## config.mk

```make
export PLATFORM = ihp-sg13g2
export DESIGN_NAME = multicycle_controller
export DESIGN_NICKNAME = d
export VERILOG_FILES = /design/src/rtl/multicycle_controller.sv
export SDC_FILE = /design/constraint.sdc
export NUM_CORES = 1
export LEC_CHECK = 0
export BUFFER_PORTS_ARGS = -buffer_cell sg13g2_buf_4
export CAP_MARGIN = 30
export CORE_ASPECT_RATIO = 1.4
export CORE_MARGIN = 17
export CORE_UTILIZATION = 49
export DETAILED_ROUTE_END_ITERATION = 16
export GPL_TIMING_DRIVEN = 0
export MAX_ROUTING_LAYER = Metal4
export PLACE_DENSITY = 0.78
export SETUP_SLACK_MARGIN = 0.05
export SLEW_MARGIN = 30
export SYNTH_ARGS = -nofsm -noshare
export SYNTH_HDL_FRONTEND = slang
export SYNTH_SLANG_ARGS = --single-unit
```

## constraint.sdc

```tcl
create_clock -name clk -period 1.5 [get_ports clk]
set_clock_uncertainty 0.15 [all_clocks]
set_input_delay 0.375 -clock clk [delete_from_list [all_inputs] [get_ports clk]]
set_output_delay 0.375 -clock clk [all_outputs]
set_load 0.1 [all_outputs]
```

## src/rtl/multicycle_controller.sv

```systemverilog
// Multi-cycle main controller: sequences fetch, decode, execute, memory and write-back
// for the shared-memory datapath, with stall, memory wait timeout and retire counting.
module multicycle_controller #(
    parameter int unsigned OPCODE_W    = 6,
    parameter int unsigned CNT_W       = 16,
    parameter int unsigned MEM_TIMEOUT = 15
) (
    input  logic                clk,
    input  logic                rst_n,
    input  logic                enable,
    input  logic                stall,
    input  logic [OPCODE_W-1:0] opcode,
    input  logic                memready,
    output logic                irwrite,
    output logic                pcwrite,
    output logic                pcwritecond,
    output logic                iord,
    output logic                memread,
    output logic                memwrite,
    output logic                memtoreg,
    output logic                regwrite,
    output logic                regdst,
    output logic                alusrca,
    output logic                secontrol,
    output logic                comp_control,
    output logic                j_control,
    output logic                jal_control,
    output logic [1:0]          alusrcb,
    output logic [1:0]          pcsource,
    output logic [1:0]          aluop,
    output logic                illegal,
    output logic                memfault,
    output logic [3:0]          state,
    output logic [CNT_W-1:0]    instrcount
);

    localparam int unsigned WAIT_W = (MEM_TIMEOUT > 0) ? $clog2(MEM_TIMEOUT + 1) : 1;

    localparam logic [OPCODE_W-1:0] OP_R    = OPCODE_W'(6'h00);
    localparam logic [OPCODE_W-1:0] OP_J    = OPCODE_W'(6'h02);
    localparam logic [OPCODE_W-1:0] OP_JAL  = OPCODE_W'(6'h03);
    localparam logic [OPCODE_W-1:0] OP_BEQ  = OPCODE_W'(6'h04);
    localparam logic [OPCODE_W-1:0] OP_BNE  = OPCODE_W'(6'h05);
    localparam logic [OPCODE_W-1:0] OP_ADDI = OPCODE_W'(6'h08);
    localparam logic [OPCODE_W-1:0] OP_ORI  = OPCODE_W'(6'h0D);
    localparam logic [OPCODE_W-1:0] OP_LW   = OPCODE_W'(6'h23);
    localparam logic [OPCODE_W-1:0] OP_SW   = OPCODE_W'(6'h2B);

    typedef enum logic [3:0] {
        S_IDLE   = 4'd0,
        S_FETCH  = 4'd1,
        S_DECODE = 4'd2,
        S_EXEC   = 4'd3,
        S_MEM_RD = 4'd4,
        S_MEM_WR = 4'd5,
        S_WB     = 4'd6,
        S_BRANCH = 4'd7,
        S_JUMP   = 4'd8
    } state_t;

    state_t              cur, nxt;
    logic [OPCODE_W-1:0] opreg, opreg_nxt;
    logic [CNT_W-1:0]    cnt, cnt_nxt;
    logic [WAIT_W-1:0]   wait_cnt, wait_nxt;
    logic                mem_wait, timeout, retire;
    logic                is_r, is_ori, is_lw, is_sw, is_bne, is_jal;

    assign is_r   = (opreg == OP_R);
    assign is_ori = (opreg == OP_ORI);
    assign is_lw  = (opreg == OP_LW);
    assign is_sw  = (opreg == OP_SW);
    assign is_bne = (opreg == OP_BNE);
    assign is_jal = (opreg == OP_JAL);

    assign state      = cur;
    assign instrcount = cnt;

    // State, latched opcode, retire counter and memory wait counter
    always_ff @(posedge clk or negedge rst_n) begin
        if (!rst_n) begin
            cur      <= S_IDLE;
            opreg    <= '0;
            cnt      <= '0;
            wait_cnt <= '0;
        end else begin
            cur      <= nxt;
            opreg    <= opreg_nxt;
            cnt      <= cnt_nxt;
            wait_cnt <= wait_nxt;
        end
    end

    // Next state and datapath controls
    always_comb begin
        nxt          = cur;
        opreg_nxt    = opreg;
        cnt_nxt      = cnt;
        wait_nxt     = wait_cnt;
        mem_wait     = 1'b0;
        timeout      = 1'b0;
        retire       = 1'b0;
        irwrite      = 1'b0;
        pcwrite      = 1'b0;
        pcwritecond  = 1'b0;
        iord         = 1'b0;
        memread      = 1'b0;
        memwrite     = 1'b0;
        memtoreg     = 1'b0;
        regwrite     = 1'b0;
        regdst       = 1'b0;
        alusrca      = 1'b0;
        secontrol    = 1'b0;
        comp_control = 1'b0;
        j_control    = 1'b0;
        jal_control  = 1'b0;
        alusrcb      = 2'd0;
        pcsource     = 2'd0;
        aluop        = 2'b00;
        illegal      = 1'b0;
        memfault     = 1'b0;

        case (cur)
            S_IDLE: begin
                if (enable) nxt = S_FETCH;
            end
            S_FETCH: begin
                memread = 1'b1;
                alusrcb = 2'd1;
                aluop   = 2'b10;
                if (memready) begin
                    irwrite = 1'b1;
                    pcwrite = 1'b1;
                    nxt     = S_DECODE;
                end else begin
                    mem_wait = 1'b1;
                end
            end
            S_DECODE: begin
                alusrcb   = 2'd2;
                aluop     = 2'b10;
                opreg_nxt = opcode;
                case (opcode)
                    OP_R, OP_ORI, OP_ADDI, OP_LW, OP_SW: nxt = S_EXEC;
                    OP_BEQ, OP_BNE:                      nxt = S_BRANCH;
                    OP_J, OP_JAL:                        nxt = S_JUMP;
                    default: begin
                        illegal = 1'b1;
                        nxt     = S_FETCH;
                    end
                endcase
            end
            S_EXEC: begin
                alusrca = 1'b1;
                if (is_r) begin
                    alusrcb = 2'd0;
                    aluop   = 2'b00;
                end else if (is_ori) begin
                    alusrcb = 2'd2;
                    aluop   = 2'b01;
                end else begin
                    alusrcb   = 2'd2;
                    aluop     = 2'b10;
                    secontrol = 1'b1;
                end
                nxt = is_lw ? S_MEM_RD : (is_sw ? S_MEM_WR : S_WB);
            end
            S_MEM_RD: begin
                memread = 1'b1;
                iord    = 1'b1;
                if (memready) nxt = S_WB;
                else          mem_wait = 1'b1;
            end
            S_MEM_WR: begin
                memwrite = 1'b1;
                iord     = 1'b1;
                if (memready) begin
                    nxt    = S_FETCH;
                    retire = 1'b1;
                end else begin
                    mem_wait = 1'b1;
                end
            end
            S_WB: begin
                regwrite = 1'b1;
                regdst   = is_r;
                memtoreg = !is_lw;
                nxt      = S_FETCH;
                retire   = 1'b1;
            end
            S_BRANCH: begin
                alusrca      = 1'b1;
                alusrcb      = 2'd0;
                aluop        = 2'b11;
                pcwritecond  = 1'b1;
                pcsource     = 2'd1;
                comp_control = is_bne;
                nxt          = S_FETCH;
                retire       = 1'b1;
            end
            S_JUMP: begin
                pcwrite     = 1'b1;
                pcsource    = 2'd2;
                j_control   = 1'b1;
                regwrite    = is_jal;
                jal_control = is_jal;
                memtoreg    = is_jal;
                nxt         = S_FETCH;
                retire      = 1'b1;
            end
            default: nxt = S_IDLE;
        endcase

        // Abandon the access once the wait limit is hit with no ready
        if ((MEM_TIMEOUT > 0) && mem_wait) begin
            if (wait_cnt == WAIT_W'(MEM_TIMEOUT)) begin
                timeout = 1'b1;
                nxt     = S_FETCH;
            end else begin
                wait_nxt = wait_cnt + WAIT_W'(1);
            end
        end
        if ((nxt != cur) || timeout) wait_nxt = '0;
        memfault = timeout;
        if (retire) cnt_nxt = cnt + CNT_W'(1);

        // Stall freezes all sequencing and suppresses every write strobe
        if (stall) begin
            nxt         = cur;
            opreg_nxt   = opreg;
            cnt_nxt     = cnt;
            wait_nxt    = wait_cnt;
            irwrite     = 1'b0;
            pcwrite     = 1'b0;
            pcwritecond = 1'b0;
            regwrite    = 1'b0;
            memwrite    = 1'b0;
            illegal     = 1'b0;
            memfault    = 1'b0;
        end
    end

endmodule

```

After elaboration in Yosys (flattened, before gate mapping):

Cells that the tools add are included.

* register bits: 30
* input bits: 11
* output and inout port bits: 42
* word-level logic and storage cells: 100

* $add $sub $neg: 2
* equal/unequal tests: 24
* muxes and demuxes: 50
* bitwise gates (word level): 1
* reduce and logical (&&, ||, !) cells: 19

Operator list (number)
* 4-bit 2-to-1 mux: 9
* 4-bit one-hot mux with 7 select lines: 1
* 1-bit 2-to-1 mux: 27
* 6-bit == test, second input constant: 4
* 6-bit by 2-bit == test with 1-bit output, second input constant: 3
* 6-bit by 3-bit == test with 1-bit output, second input constant: 3
* 6-bit by 4-bit == test with 1-bit output, second input constant: 3
* 16-bit by 1-bit adder with 16-bit output, second input constant: 1
* 4-bit by 3-bit == test with 1-bit output, second input constant: 4
* 6-bit zero test: 2
* 2-bit one-hot mux with 3 select lines: 2
* 4-bit one-hot mux with 3 select lines: 1
* 2-bit OR reduction: 6
* 2-bit 2-to-1 mux: 5
* 9-bit OR reduction: 1
* 4-bit by 2-bit == test with 1-bit output, second input constant: 2
* 4-bit == test, second input constant: 2
* 1-bit one-hot mux with 2 select lines: 4
* 3-bit OR reduction: 2
* 5-bit OR reduction: 1
* 4-bit by 1-bit adder with 4-bit output, second input constant: 1
* 4-bit by 1-bit == test with 1-bit output, second input constant: 1
* 4-bit zero test: 1
* 4-bit inequality test: 1
* 8 further kinds: 9

Longest topological paths before layout:

Gate-level depths: netlist of the first run.

* depth after elaboration: 10
* mapped depth: 8
* mapped depth without buffers: 6

Worst setup path before layout of the first run:

Ideal clock, no wire load.

* path kind: reg2out
* start: reg cur[0], in the netlist state[0]
* end: out pcwrite
* data arrival time: 2793 ps
* data required time: 975 ps
* path slack: -1818 ps
* cell stages (with the launch flop): 6
* path buffers: 1
* path through: dfrbpq_1 buf_16 nand2b_1 nor3_1 and3_1 a21o_1

* word-level cells in the longest chain between the ends: 3
* elaborated cells on any way between the ends: 4

Ends and longest elaborated chain
* from (decl): RTL line 61 `state_t cur, nxt;`
* from (signal assigned): RTL line 86 `cur <= nxt;`
* 4-bit == test or 4-bit by 1-bit == test with 1-bit output (tied branches): RTL line 122 `case (cur)`
* 1-bit one-hot mux with 2 select lines *: RTL line 122
* 1-bit 2-to-1 mux *: RTL line 227 `if (stall) begin`
* to (decl): RTL line 15 `output logic pcwrite,`

Every way passes the cells marked *; elsewhere a longest branch is shown, timed or not.

Final worst setup path of the first run:

* start: reg cur[1], in the netlist state[1]
* end: out aluop[1]

* word-level cells in the longest chain between the ends: 3
* elaborated cells on any way between the ends: 6

Ends and longest elaborated chain
* 4-bit by 2-bit == test with 1-bit output or 4-bit by 1-bit == test with 1-bit output (tied branches): RTL line 122
* 2-bit OR reduction (no source line)
* 2-bit one-hot mux with 3 select lines *: RTL line 122
* to (decl): RTL line 30 `output logic [1:0] aluop,`

Marked as above.

==> summary.txt, run 1 <==
Status
  – Status: finished with violations
  – Failing checks: setup timing

Route
  – WL final: 10,600 um
  – WL Metal3: 3800 um
  – DR WL/cell: 30.1 um
  – Starting DRT DRC Count: 265
  – DRC: 0
  – Vias/cell: 6.52
  – Pre-antenna DRT Iters: 4
  – WL Metal4: 1230 um
  – Total number of vias: 2,302
  – ANT nets after route: 0
  – Wire length on Metal2: 5590 um

Finish
  – Fillcell total: 185
  – Fin util: 87.9%
  – Fraction of layout instances using a drive strength above 1: 42.8%
  – Layout area overhead: 72.6%
  – Sequential cell area: 0.00148 sq mm
  – Nets@finish: 359
  – Antenna Cells: 0
  – Multi-input logic area: 0.00178 sq mm

Synthesis
  – Top-count cell post-synth: dfrbpq_1
  – Warnings, synthesis: 1
  – Main synth FF type: dfrbpq_1
  – Post-synth top area share: 44.2%
  – Post-synthesis cell type count: 34
  – Mapped cell area: 0.00333 sq mm
  – Mapped Nets: 224
  – Mapped Avg Cell Area: 15.6 sq um
  – Synth area leaders: dfrbpq_1 44%, nor2_1 5.2%, xnor2_1 4.8%
  – Leading area contributor after synthesis: dfrbpq_1
  – Post-synthesis sequential area ratio: 44.2%
  – Synth Register Bits: 30
  – Commonest cells post-synth: 30 x dfrbpq_1, 24 x nor2_1, 16 x a21oi_1, 16 x nand2_1, 15 x inv_1
  – Cells after synthesis: 213

Timing
  – Max-fanout violation count: 0
  – Final worst slack: -0.317 ns
  – RSZ-0062 raised after global routing: true
  – Slew headroom: 87.7%
  – Final Hold Viols: 0
  – Slew Viols, Final: 0
  – # setup viols final: 42
  – Final worst-path cycle share: 121%
  – Worst Tran Pin Value: 0.309 ns
  – Fmax: 550 MHz
  – Final critical-path required period: 1.82 ns
  – Sum of negative setup slack: -8.12 ns

Pwr
  – Power Total: 4.71 mW
  – Peak VDD IR: 10.6 mV
  – Static leakage: 127 nW
  – P per Cell Area: 820 mW/mm^2

Clocking
  – Worst-skew pair later-pin latency: 0.23 ns
  – Inserted Clock Buffers: 9
  – CTS root buffer: buf_4
  – Cts hold-fix bufs: 0
  – Clock buffer depth: 2
  – Clock transition at path regs: 0.05 ns
  – CTS tree: built
  – H-Tree Depth: 3
  – TritonCTS sink count: 30

GRT
  – Initial antenna violation count: 0
  – Metal3 GRT Util: 11.0%
  – Gr usage total: 12.6%
  – Overflow after GRT: 0
  – Grt Metal2 use: 26.9%
  – Grt peak-use layer: Metal2
  – Pin count of the biggest net entering global routing: 9
  – Vias in the first global route: 1,924
  – Metal4 Use GR: 0.460%
  – First-pass GRT wire length: 13,300 um

Placement
  – DP Wirelength: 5670 um
  – Number of buffers added on ports: 51
  – Placer Congestion: 0.636

Die
  – DIE AREA: 0.0136 sq mm
  – Chip width: 104 um
  – Core Footprint: 0.00653 sq mm
  – Top Ports: 53
  – Initial Util: 50.9%
  – Height of the chip: 131 um
  – Tapcell Cnt: 0
  – Rows: 25

Worst hold path
  – Hold_sp: instrcount[11]$_DFFE_PN0P_
  – Hold crit path type: reg -> reg
  – Hold endpoint: instrcount[11]$_DFFE_PN0P_
  – Worst Hold Path Cells: 1

Run
  – Total of max-cap violations: 0

Setup path
  – CP max FO: 4
  – Critical Path RT: 0.97 ns
  – Critical R2R Launch: state[1]$_DFFE_PN0N_
  – Kind of critical path: reg -> out
  – Worst r2r path cells: 13
  – Crit path launch type: register
  – Critical Path Sink Type: output pin
  – Worst r2r dst: instrcount[15]$_DFFE_PN0P_
  – CP arrival: 1.29 ns
  – Slack of the worst reg-to-reg path: -0.23 ns
## per-stage QoR
stage | setup WS [ns] | area [sq um] | hold slack (ns) | instances
final | -0.317 | 5740 | 0.143 | 353
after global routing | -0.372 | 5740 | 0.156 | 353
after CTS | -0.243 | 5420 | 0.137 | 335
after detailed placement | -0.363 | 4360 | 0.130 | 276
after global placement | -0.304 | 4270 | 0.121 | 264
after floorplan | -0.896 | 3530 | 0.159 | 213
## worst max path at each step
stage / startpoint / end / slack (ns)
floorplan: state[0]$_DFFE_PN0N_ / pcwrite / -0.90
global placement: memready / memfault / -0.30
detailed placement: state[0]$_DFFE_PN0N_ / instrcount[14]$_DFFE_PN0P_ / -0.36
CTS: state[1]$_DFFE_PN0N_ / memtoreg / -0.24
global route: state[1]$_DFFE_PN0N_ / aluop[1] / -0.37
finish: state[1]$_DFFE_PN0N_ / aluop[1] / -0.32
## routing by layer
metal | vias up | share of wire [%]
Metal5 | - | 0
Metal3 | 196 | 36
Metal2 | 1076 | 53
Metal1 | 1030 | -
Metal4 | 0 | 12
## worst max-delay path, cell delays in order, from the launching register on
cell and delay [ns]:
dfrbpq_2 0.20, buf_8 0.08, buf_16 0.06, buf_1 0.08
nand2_2 0.09, nor3_2 0.13, nand2_2 0.09, a21oi_2 0.11
a21o_2 0.11, buf_8 0.11
## final cells by class
class / instances / area share, %
clock buffer: 14 / 2.91
multi-input combinational: 159 / 31.0
sequential: 30 / 25.9
inverter: 16 / 1.83
buffer: 7 / 2.85
clock inverter: 2 / 0.190
timing repair buffer: 125 / 35.4
## cell usage in the layout (no fill, tap or decap), drive strengths merged, types with 5 or more instances in the layout
cell	netlist	final
xor2	6	6
a21oi	17	17
nand2	17	17
o21ai	11	11
nand3	13	13
xnor2	11	11
nor2b	5	5
nor3	15	15
dfrbpq	30	30
nor2	26	26
mux2	6	6
buf	8	146
inv	16	18
## cell families after synthesis
| logic type | count (synthesis) | synth area share, % |
|---|---|---|
| multiplexers | 6 | 3.27 |
| AND/OR/NAND/NOR | 101 | 27.7 |
| XOR/XNOR | 17 | 7.42 |
| AO/OA/AOI/OAI | 35 | 10.4 |
| buffers and inverters | 24 | 6.98 |
| flip-flops | 30 | 44.2 |
## repair_timing
| action | CTS | global route |
|---|---|---|
| setup buffers | 44 | 20 |
| pin swaps | 34 | 18 |
| setup endpoints to repair | 41 | 42 |
| resized for setup | 68 | 21 |
## registers in the layout, indices dropped and copies added (netlist names)
| register | cells |
|---|---|
| wait_cnt | 4 |
| state | 4 |
| opreg | 6 |
| instrcount | 16 |
## power breakdown
group          internal (mW)  switching, mW  total (mW)
logic                   1.09           1.60        2.69
registers               1.36          0.180        1.54
clock network          0.261          0.218       0.479
(Power assumes the default switching activity.)
==> run 2, diff against run 1 <==
Settings changed: CORE_UTILIZATION 49 to 55, PLACE_DENSITY 0.78 to 0.83.
Clock period 1.5 ns to 2.22 ns, I/O delays scaled along.
==> run 2 against run 1 <==
- the flow now finishes without violations
- via count down 25%
- worst hold slack worse by 0.013 ns
- clock-buffer cell count unchanged
- core utilization down 8.8 points
- critical path type is now in -> out
- largest cell class is now multi-input gates
- largest power group unchanged
==> summary.txt, run 2 (same netlist as run 1, synthesis figures left out) <==
Finish
  – Fraction of layout instances using a drive strength above 1: 33.8% (-9.0 points)
  – Final Cell Area: 0.00449 sq mm (-22%)
  – Fillcell total: 276 (+49%)
  – Max reg flops: 16 (unchanged)
  – Layout area overhead: 35.0%
  – Most common cell after layout, fill and taps aside: buf_4
  – Antenna Cells: 0 (unchanged)
  – Multi-input logic area: 0.00170 sq mm (-4.2%)
  – Sequential cell area: 0.00148 sq mm (-0.49%)
  – Nets@finish: 302 (-16%)
  – Most frequent cells in the layout: 60 x buf_4, 26 x dfrbpq_1, 20 x nor2_1

Route
  – DRC: 0 (unchanged)
  – Starting DRT DRC Count: 76 (-71%)
  – ANT nets after route: 0 (unchanged)
  – Wire length on Metal2: 4040 um (-28%)
  – Total number of vias: 1,732 (-25%)
  – DR WL/cell: 23.9 um (-21%)
  – WL Metal4: 139 um (-89%)
  – WL Metal3: 2880 um (-24%)
  – Vias/cell: 5.85 (-10%)
  – WL final: 7060 um (-33%)
  – Pre-antenna DRT Iters: 4 (unchanged)

Setup path
  – Crit path launch type: input pin
  – CP arrival: 1.44 ns (+0.15 ns)
  – Kind of critical path: in -> out
  – CP max FO: 6 (+2)
  – Critical Path RT: 1.51 ns (+0.54 ns)
  – Critical Path Sink Type: output pin

Die
  – Initial Util: 58.6% (+7.7 points)
  – Core Footprint: 0.00568 sq mm (-13%)
  – Rows: 23 (-8.0%)
  – DIE AREA: 0.0126 sq mm (-7.8%)
  – Chip width: 99.7 um (-3.8%)
  – Tapcell Cnt: 0 (unchanged)
  – Top Ports: 53 (unchanged)
  – Height of the chip: 126 um (-4.2%)

Placement
  – Dpl cell area: 0.00423 sq mm (-3.0%)
  – Number of buffers added on ports: 51 (unchanged)
  – DP Wirelength: 5690 um (+0.30%)
  – Placer Congestion: 0.620 (-2.6%)

Status
  – Status: finished clean

GRT
  – Pin count of the biggest net entering global routing: 9 (unchanged)
  – Overflow after GRT: 0 (unchanged)
  – Vias in the first global route: 1,736 (-9.8%)
  – First-pass GRT wire length: 11,100 um (-17%)
  – Gr usage total: 11.3% (-1.3 points)
  – Initial antenna violation count: 0 (unchanged)

Clocking
  – TritonCTS sink count: 30 (unchanged)
  – CTS root buffer: buf_4
  – CTS tree: built
  – H-Tree Depth: 3 (unchanged)
  – Clock transition at path regs: 0.03 ns (-0.02 ns)
  – Worst-skew pair later-pin latency: 0.22 ns (about the same)
  – Inserted Clock Buffers: 9 (unchanged)
  – Clock buffer depth: 2 (unchanged)

Pwr
  – Static leakage: 102 nW (-19%)
  – Power Total: 2.63 mW (-44%)
  – P per Cell Area: 587 mW/mm^2 (-29%)
  – Peak VDD IR: 5.28 mV (-50%)

Timing
  – Max-fanout violation count: 0 (unchanged)
  – Worst Tran Pin Value: 0.342 ns (+0.0332 ns)
  – Fmax: 467 MHz
  – Final critical-path required period: 2.14 ns
  – Slew Viols, Final: 0 (unchanged)
  – Final Hold Viols: 0 (unchanged)
  – RSZ-0062 raised after global routing: false
  – # setup viols final: 0 (-100%)
  – Slew headroom: 86.3% (-1.3 points)
  – WHS: 0.129 ns (-0.0135 ns)
  – Final worst-path cycle share: 96.5%

Worst hold path
  – Hold crit path type: reg -> reg

Run
  – Total of max-cap violations: 0 (unchanged)
==> run 2: cell types whose count changed in the layout (fill, tap and decap cells not counted), sizes merged <==
cell / before / now
buf: 146 / 89
==> run 2: through the flow <==
| stage | std cells | setup TNS, ns | setup slack (ns) | utilization, % |
|---|---|---|---|---|
| after floorplan | 213 | -1.06 | -0.356 | - |
| after global placement | 264 | 0 | 0.0387 | 73.0 |
| after detailed placement | 276 | -0.0125 | -0.0125 | 74.5 |
| after CTS | 293 | 0 | 0.0596 | 78.0 |
| after global routing | 296 | 0 | 0.0515 | 79.1 |
| final | 296 | 0 | 0.0767 | 79.1 |
==> run 2: worst paths after layout <==
| check | end | cells past startpoint | slack (ns) | startpoint |
|---|---|---|---|---|
| worst min-delay path | instrcount[15]$_DFFE_PN0P_ | 1 | 0.13 | instrcount[15]$_DFFE_PN0P_ |
| worst min register to register | instrcount[15]$_DFFE_PN0P_ | 1 | 0.13 | instrcount[15]$_DFFE_PN0P_ |
| worst max-delay path | memfault | 7 | 0.08 | memready |
| min in group asynchronous | state[1]$_DFFE_PN0N_ | 2 | 0.53 | rst_n |
| worst max register to register | instrcount[8]$_DFFE_PN0P_ | 10 | 0.46 | state[1]$_DFFE_PN0N_ |
| max in group asynchronous | instrcount[5]$_DFFE_PN0P_ | 4 | 0.84 | rst_n |
==> run 2: final cells by class <==
cell class | count | share of cell area [%]
sequential | 30 | 32.9
clock buffer | 14 | 3.72
clock inverter | 2 | 0.243
buffer | 8 | 3.56
inverter | 16 | 1.98
multi-input combinational | 159 | 38.0
timing repair buffer | 67 | 19.6
==> run 2: layer usage <==
layer / up-vias / part of all wire [%] / GRT usage (%)
Metal5: - / 0 / -
Metal3: 27 / 41 / 11.6
Metal1: 912 / - / -
Metal2: 793 / 57 / 22.3
Metal4: 0 / 2.0 / 0
==> run 2: critical path: stages <==
cell     delay, ns
buf_4         0.07
or3_1         0.19
nor3_2        0.16
nand4_1       0.15
buf_2         0.12
nor2_2        0.07
buf_8         0.12
==> run 2: timing repair <==
item                       in CTS  in global routing
hold buffers                    0                  0
setup endpoints to repair       5                  5
hold endpoints to repair        0                  0
setup buffers                   1                  3
gates resized for setup         4                  5
pin swaps                       3                  3
==> run 2: power breakdown <==
part	total, mW	switching, mW	internal, mW
combinational	1.29	0.882	0.413
clock	0.312	0.136	0.176
sequential	1.03	0.114	0.912
total	2.63	1.13	1.50
==> run 3, diff against run 2 <==
Settings changed: GPL_TIMING_DRIVEN 0 to unset.
==> run 3 against run 2 <==
- worst hold slack got worse by 0.0025 ns
- via count down 0.12%
- sequential cell count did not move
- sequential power is essentially flat
- cell area fell by 3.9%
- worst setup slack improved by 0.057 ns
- first-iteration DRC count unchanged
- die area unchanged
- final cell count decreased by 1.4%
- sequential share of layout area is 1.3 points higher
- highest routed layer unchanged
==> summary.txt, run 3 (same netlist as run 1, synthesis figures left out) <==
Finish
  – Most frequent cells in the layout: 61 x buf_4, 26 x dfrbpq_1, 23 x buf_1
  – Fraction of layout instances using a drive strength above 1: 30.1% (-3.6 points)
  – Final Cell Area: 0.00431 sq mm (-3.9%)
  – Layout area overhead: 29.7%
  – Nets@finish: 298 (-1.3%)
  – Finished Layout Cells: 292 (-1.4%)
  – Fillcell total: 269 (-2.5%)
  – Antenna Cells: 0 (unchanged)
  – Most common cell after layout, fill and taps aside: buf_4
  – Max reg flops: 16 (unchanged)
  – Multi-input logic area: 0.00168 sq mm (-1.6%)
  – Sequential cell area: 0.00148 sq mm (unchanged)
  – Fin util: 76.0% (-3.1 points)

Placement
  – Number of buffers added on ports: 52 (+2.0%)
  – DP Wirelength: 5450 um (-4.1%)
  – Placer Congestion: 0.623 (+0.61%)
  – Setup WS pre-CTS: 0.148 ns (+0.161 ns)
  – Dpl cell area: 0.00413 sq mm (-2.4%)
  – Cell Count Post-Placement: 275 (-0.36%)

Setup path
  – Crit path launch type: register
  – Worst-path cell chain: nor4_1 > nand2_1 > nand2_1 > a21oi_2 > a21o_2 > buf_4
  – Critical Path RT: 1.51 ns (about the same)
  – Kind of critical path: reg -> out
  – CP max stage delay: 0.27 ns (+0.08 ns)
  – CP max FO: 5 (-1)
  – Slowest CP cell: nor4_1
  – CP arrival: 1.38 ns (-0.06 ns)
  – Top delay family on crit path: simple AND/OR/NAND/NOR gates
  – Most frequent CP cell: nand2_1
  – Buf/Inv on CP: 1 (-2)
  – Critical Path Sink Type: output pin

Die
  – Height of the chip: 126 um (unchanged)
  – Initial Util: 58.6% (unchanged)
  – Core Footprint: 0.00568 sq mm (unchanged)
  – Top Ports: 53 (unchanged)
  – Chip width: 99.7 um (unchanged)
  – Rows: 23 (unchanged)
  – Tapcell Cnt: 0 (unchanged)
  – DIE AREA: 0.0126 sq mm (unchanged)

Clocking
  – CTS tree: built
  – Cts hold-fix bufs: 0 (unchanged)
  – Worst-skew pair later-pin latency: 0.21 ns (about the same)
  – Setup Fix Bufs, Post-CTS: 0 (-1)
  – H-Tree Depth: 3 (unchanged)
  – Clock buffer depth: 2 (unchanged)
  – CTS root buffer: buf_4
  – PostCTS Resize Cnt: 0 (-4)
  – TritonCTS sink count: 30 (unchanged)
  – Clock transition at path regs: 0.04 ns (about the same)
  – Inserted Clock Buffers: 9 (unchanged)

GRT
  – Metal4 Use GR: 0% (unchanged)
  – First-pass GRT wire length: 10,300 um (-7.0%)
  – Vias in the first global route: 1,644 (-5.3%)
  – Initial antenna violation count: 0 (unchanged)
  – Pin count of the biggest net entering global routing: 9 (unchanged)
  – Grt peak-use layer: Metal2
  – Grt Metal2 use: 20.2% (-2.1 points)
  – Overflow after GRT: 0 (unchanged)
  – Metal3 GRT Util: 10.8% (-0.78 points)
  – Gr usage total: 10.4% (-0.95 points)

Timing
  – Final critical-path required period: 2.09 ns (-0.0574 ns)
  – Fmax: 479 MHz (+2.8%)
  – Final Hold Viols: 0 (unchanged)
  – # setup viols final: 0 (unchanged)
  – WHS: 0.127 ns (-0.00255 ns)
  – Worst Tran Pin Value: 0.393 ns (+0.0506 ns)
  – Slew headroom: 84.3% (-2.0 points)
  – RSZ-0062 raised after global routing: false
  – Max-fanout violation count: 0 (unchanged)
  – Final worst-path cycle share: 94.0% (-2.6 points)
  – Final worst slack: 0.134 ns (+0.0574 ns)
  – Slew Viols, Final: 0 (unchanged)

Route
  – WL final: 6650 um (-5.9%)
  – ANT nets after route: 0 (unchanged)
  – Vias/cell: 5.92 (+1.3%)
  – Starting DRT DRC Count: 76 (unchanged)
  – Pre-antenna DRT Iters: 4 (unchanged)
  – DR WL/cell: 22.8 um (-4.6%)
  – DRC: 0 (unchanged)
  – Total number of vias: 1,730 (-0.12%)

Pwr
  – Static leakage: 112 nW (+9.8%)
  – P per Cell Area: 592 mW/mm^2 (+0.93%)
  – Peak VDD IR: 6.00 mV (+14%)

Worst hold path
  – Hold crit path type: reg -> reg

Run
  – Total of max-cap violations: 0 (unchanged)

Status
  – Status: finished clean
[run 3: final timing paths]
| kind | startpoint | endpoint | slack [ns] | cells after the start |
|---|---|---|---|---|
| min in group asynchronous | rst_n | state[2]$_DFFE_PN0N_ | 0.41 | 1 |
| worst min register to register | instrcount[15]$_DFFE_PN0P_ | instrcount[15]$_DFFE_PN0P_ | 0.13 | 1 |
| worst min-delay path | instrcount[15]$_DFFE_PN0P_ | instrcount[15]$_DFFE_PN0P_ | 0.13 | 1 |
| worst max-delay path | opreg[3]$_DFFE_PN0P_ | aluop[1] | 0.13 | 6 |
| worst max register to register | state[2]$_DFFE_PN0N_ | instrcount[13]$_DFFE_PN0P_ | 0.40 | 9 |
| max in group asynchronous | rst_n | instrcount[8]$_DFFE_PN0P_ | 1.05 | 3 |
[run 3: stage by stage]
stage	total power, mW	setup TNS, ns
2_1_floorplan	1.97	-1.06
3_3_place_gp	2.24	0
3_5_place_dp	2.25	0
4_1_cts	2.56	0
5_1_grt	2.66	0
6_report	2.55	0
[run 3: cell type report]
cell class	count	area share, %
Clock buffer	14	3.87
Timing Repair Buffer	71	20.7
Inverter	16	2.06
Multi-Input combinational cell	159	38.9
Clock inverter	2	0.252
Sequential cell	30	34.2
[run 3: where the power goes]
part           internal [mW]  switching, mW  total [mW]
clock                  0.176          0.129       0.305
sequential             0.913          0.120        1.03
combinational          0.354          0.862        1.22
total                   1.44           1.11        2.55
[run 3: metal layers]
layer | vias up | wire length, um
Metal5 | - | 0
Metal4 | 0 | 243
Metal3 | 46 | 2750
Metal2 | 779 | 3650
Metal1 | 905 | -
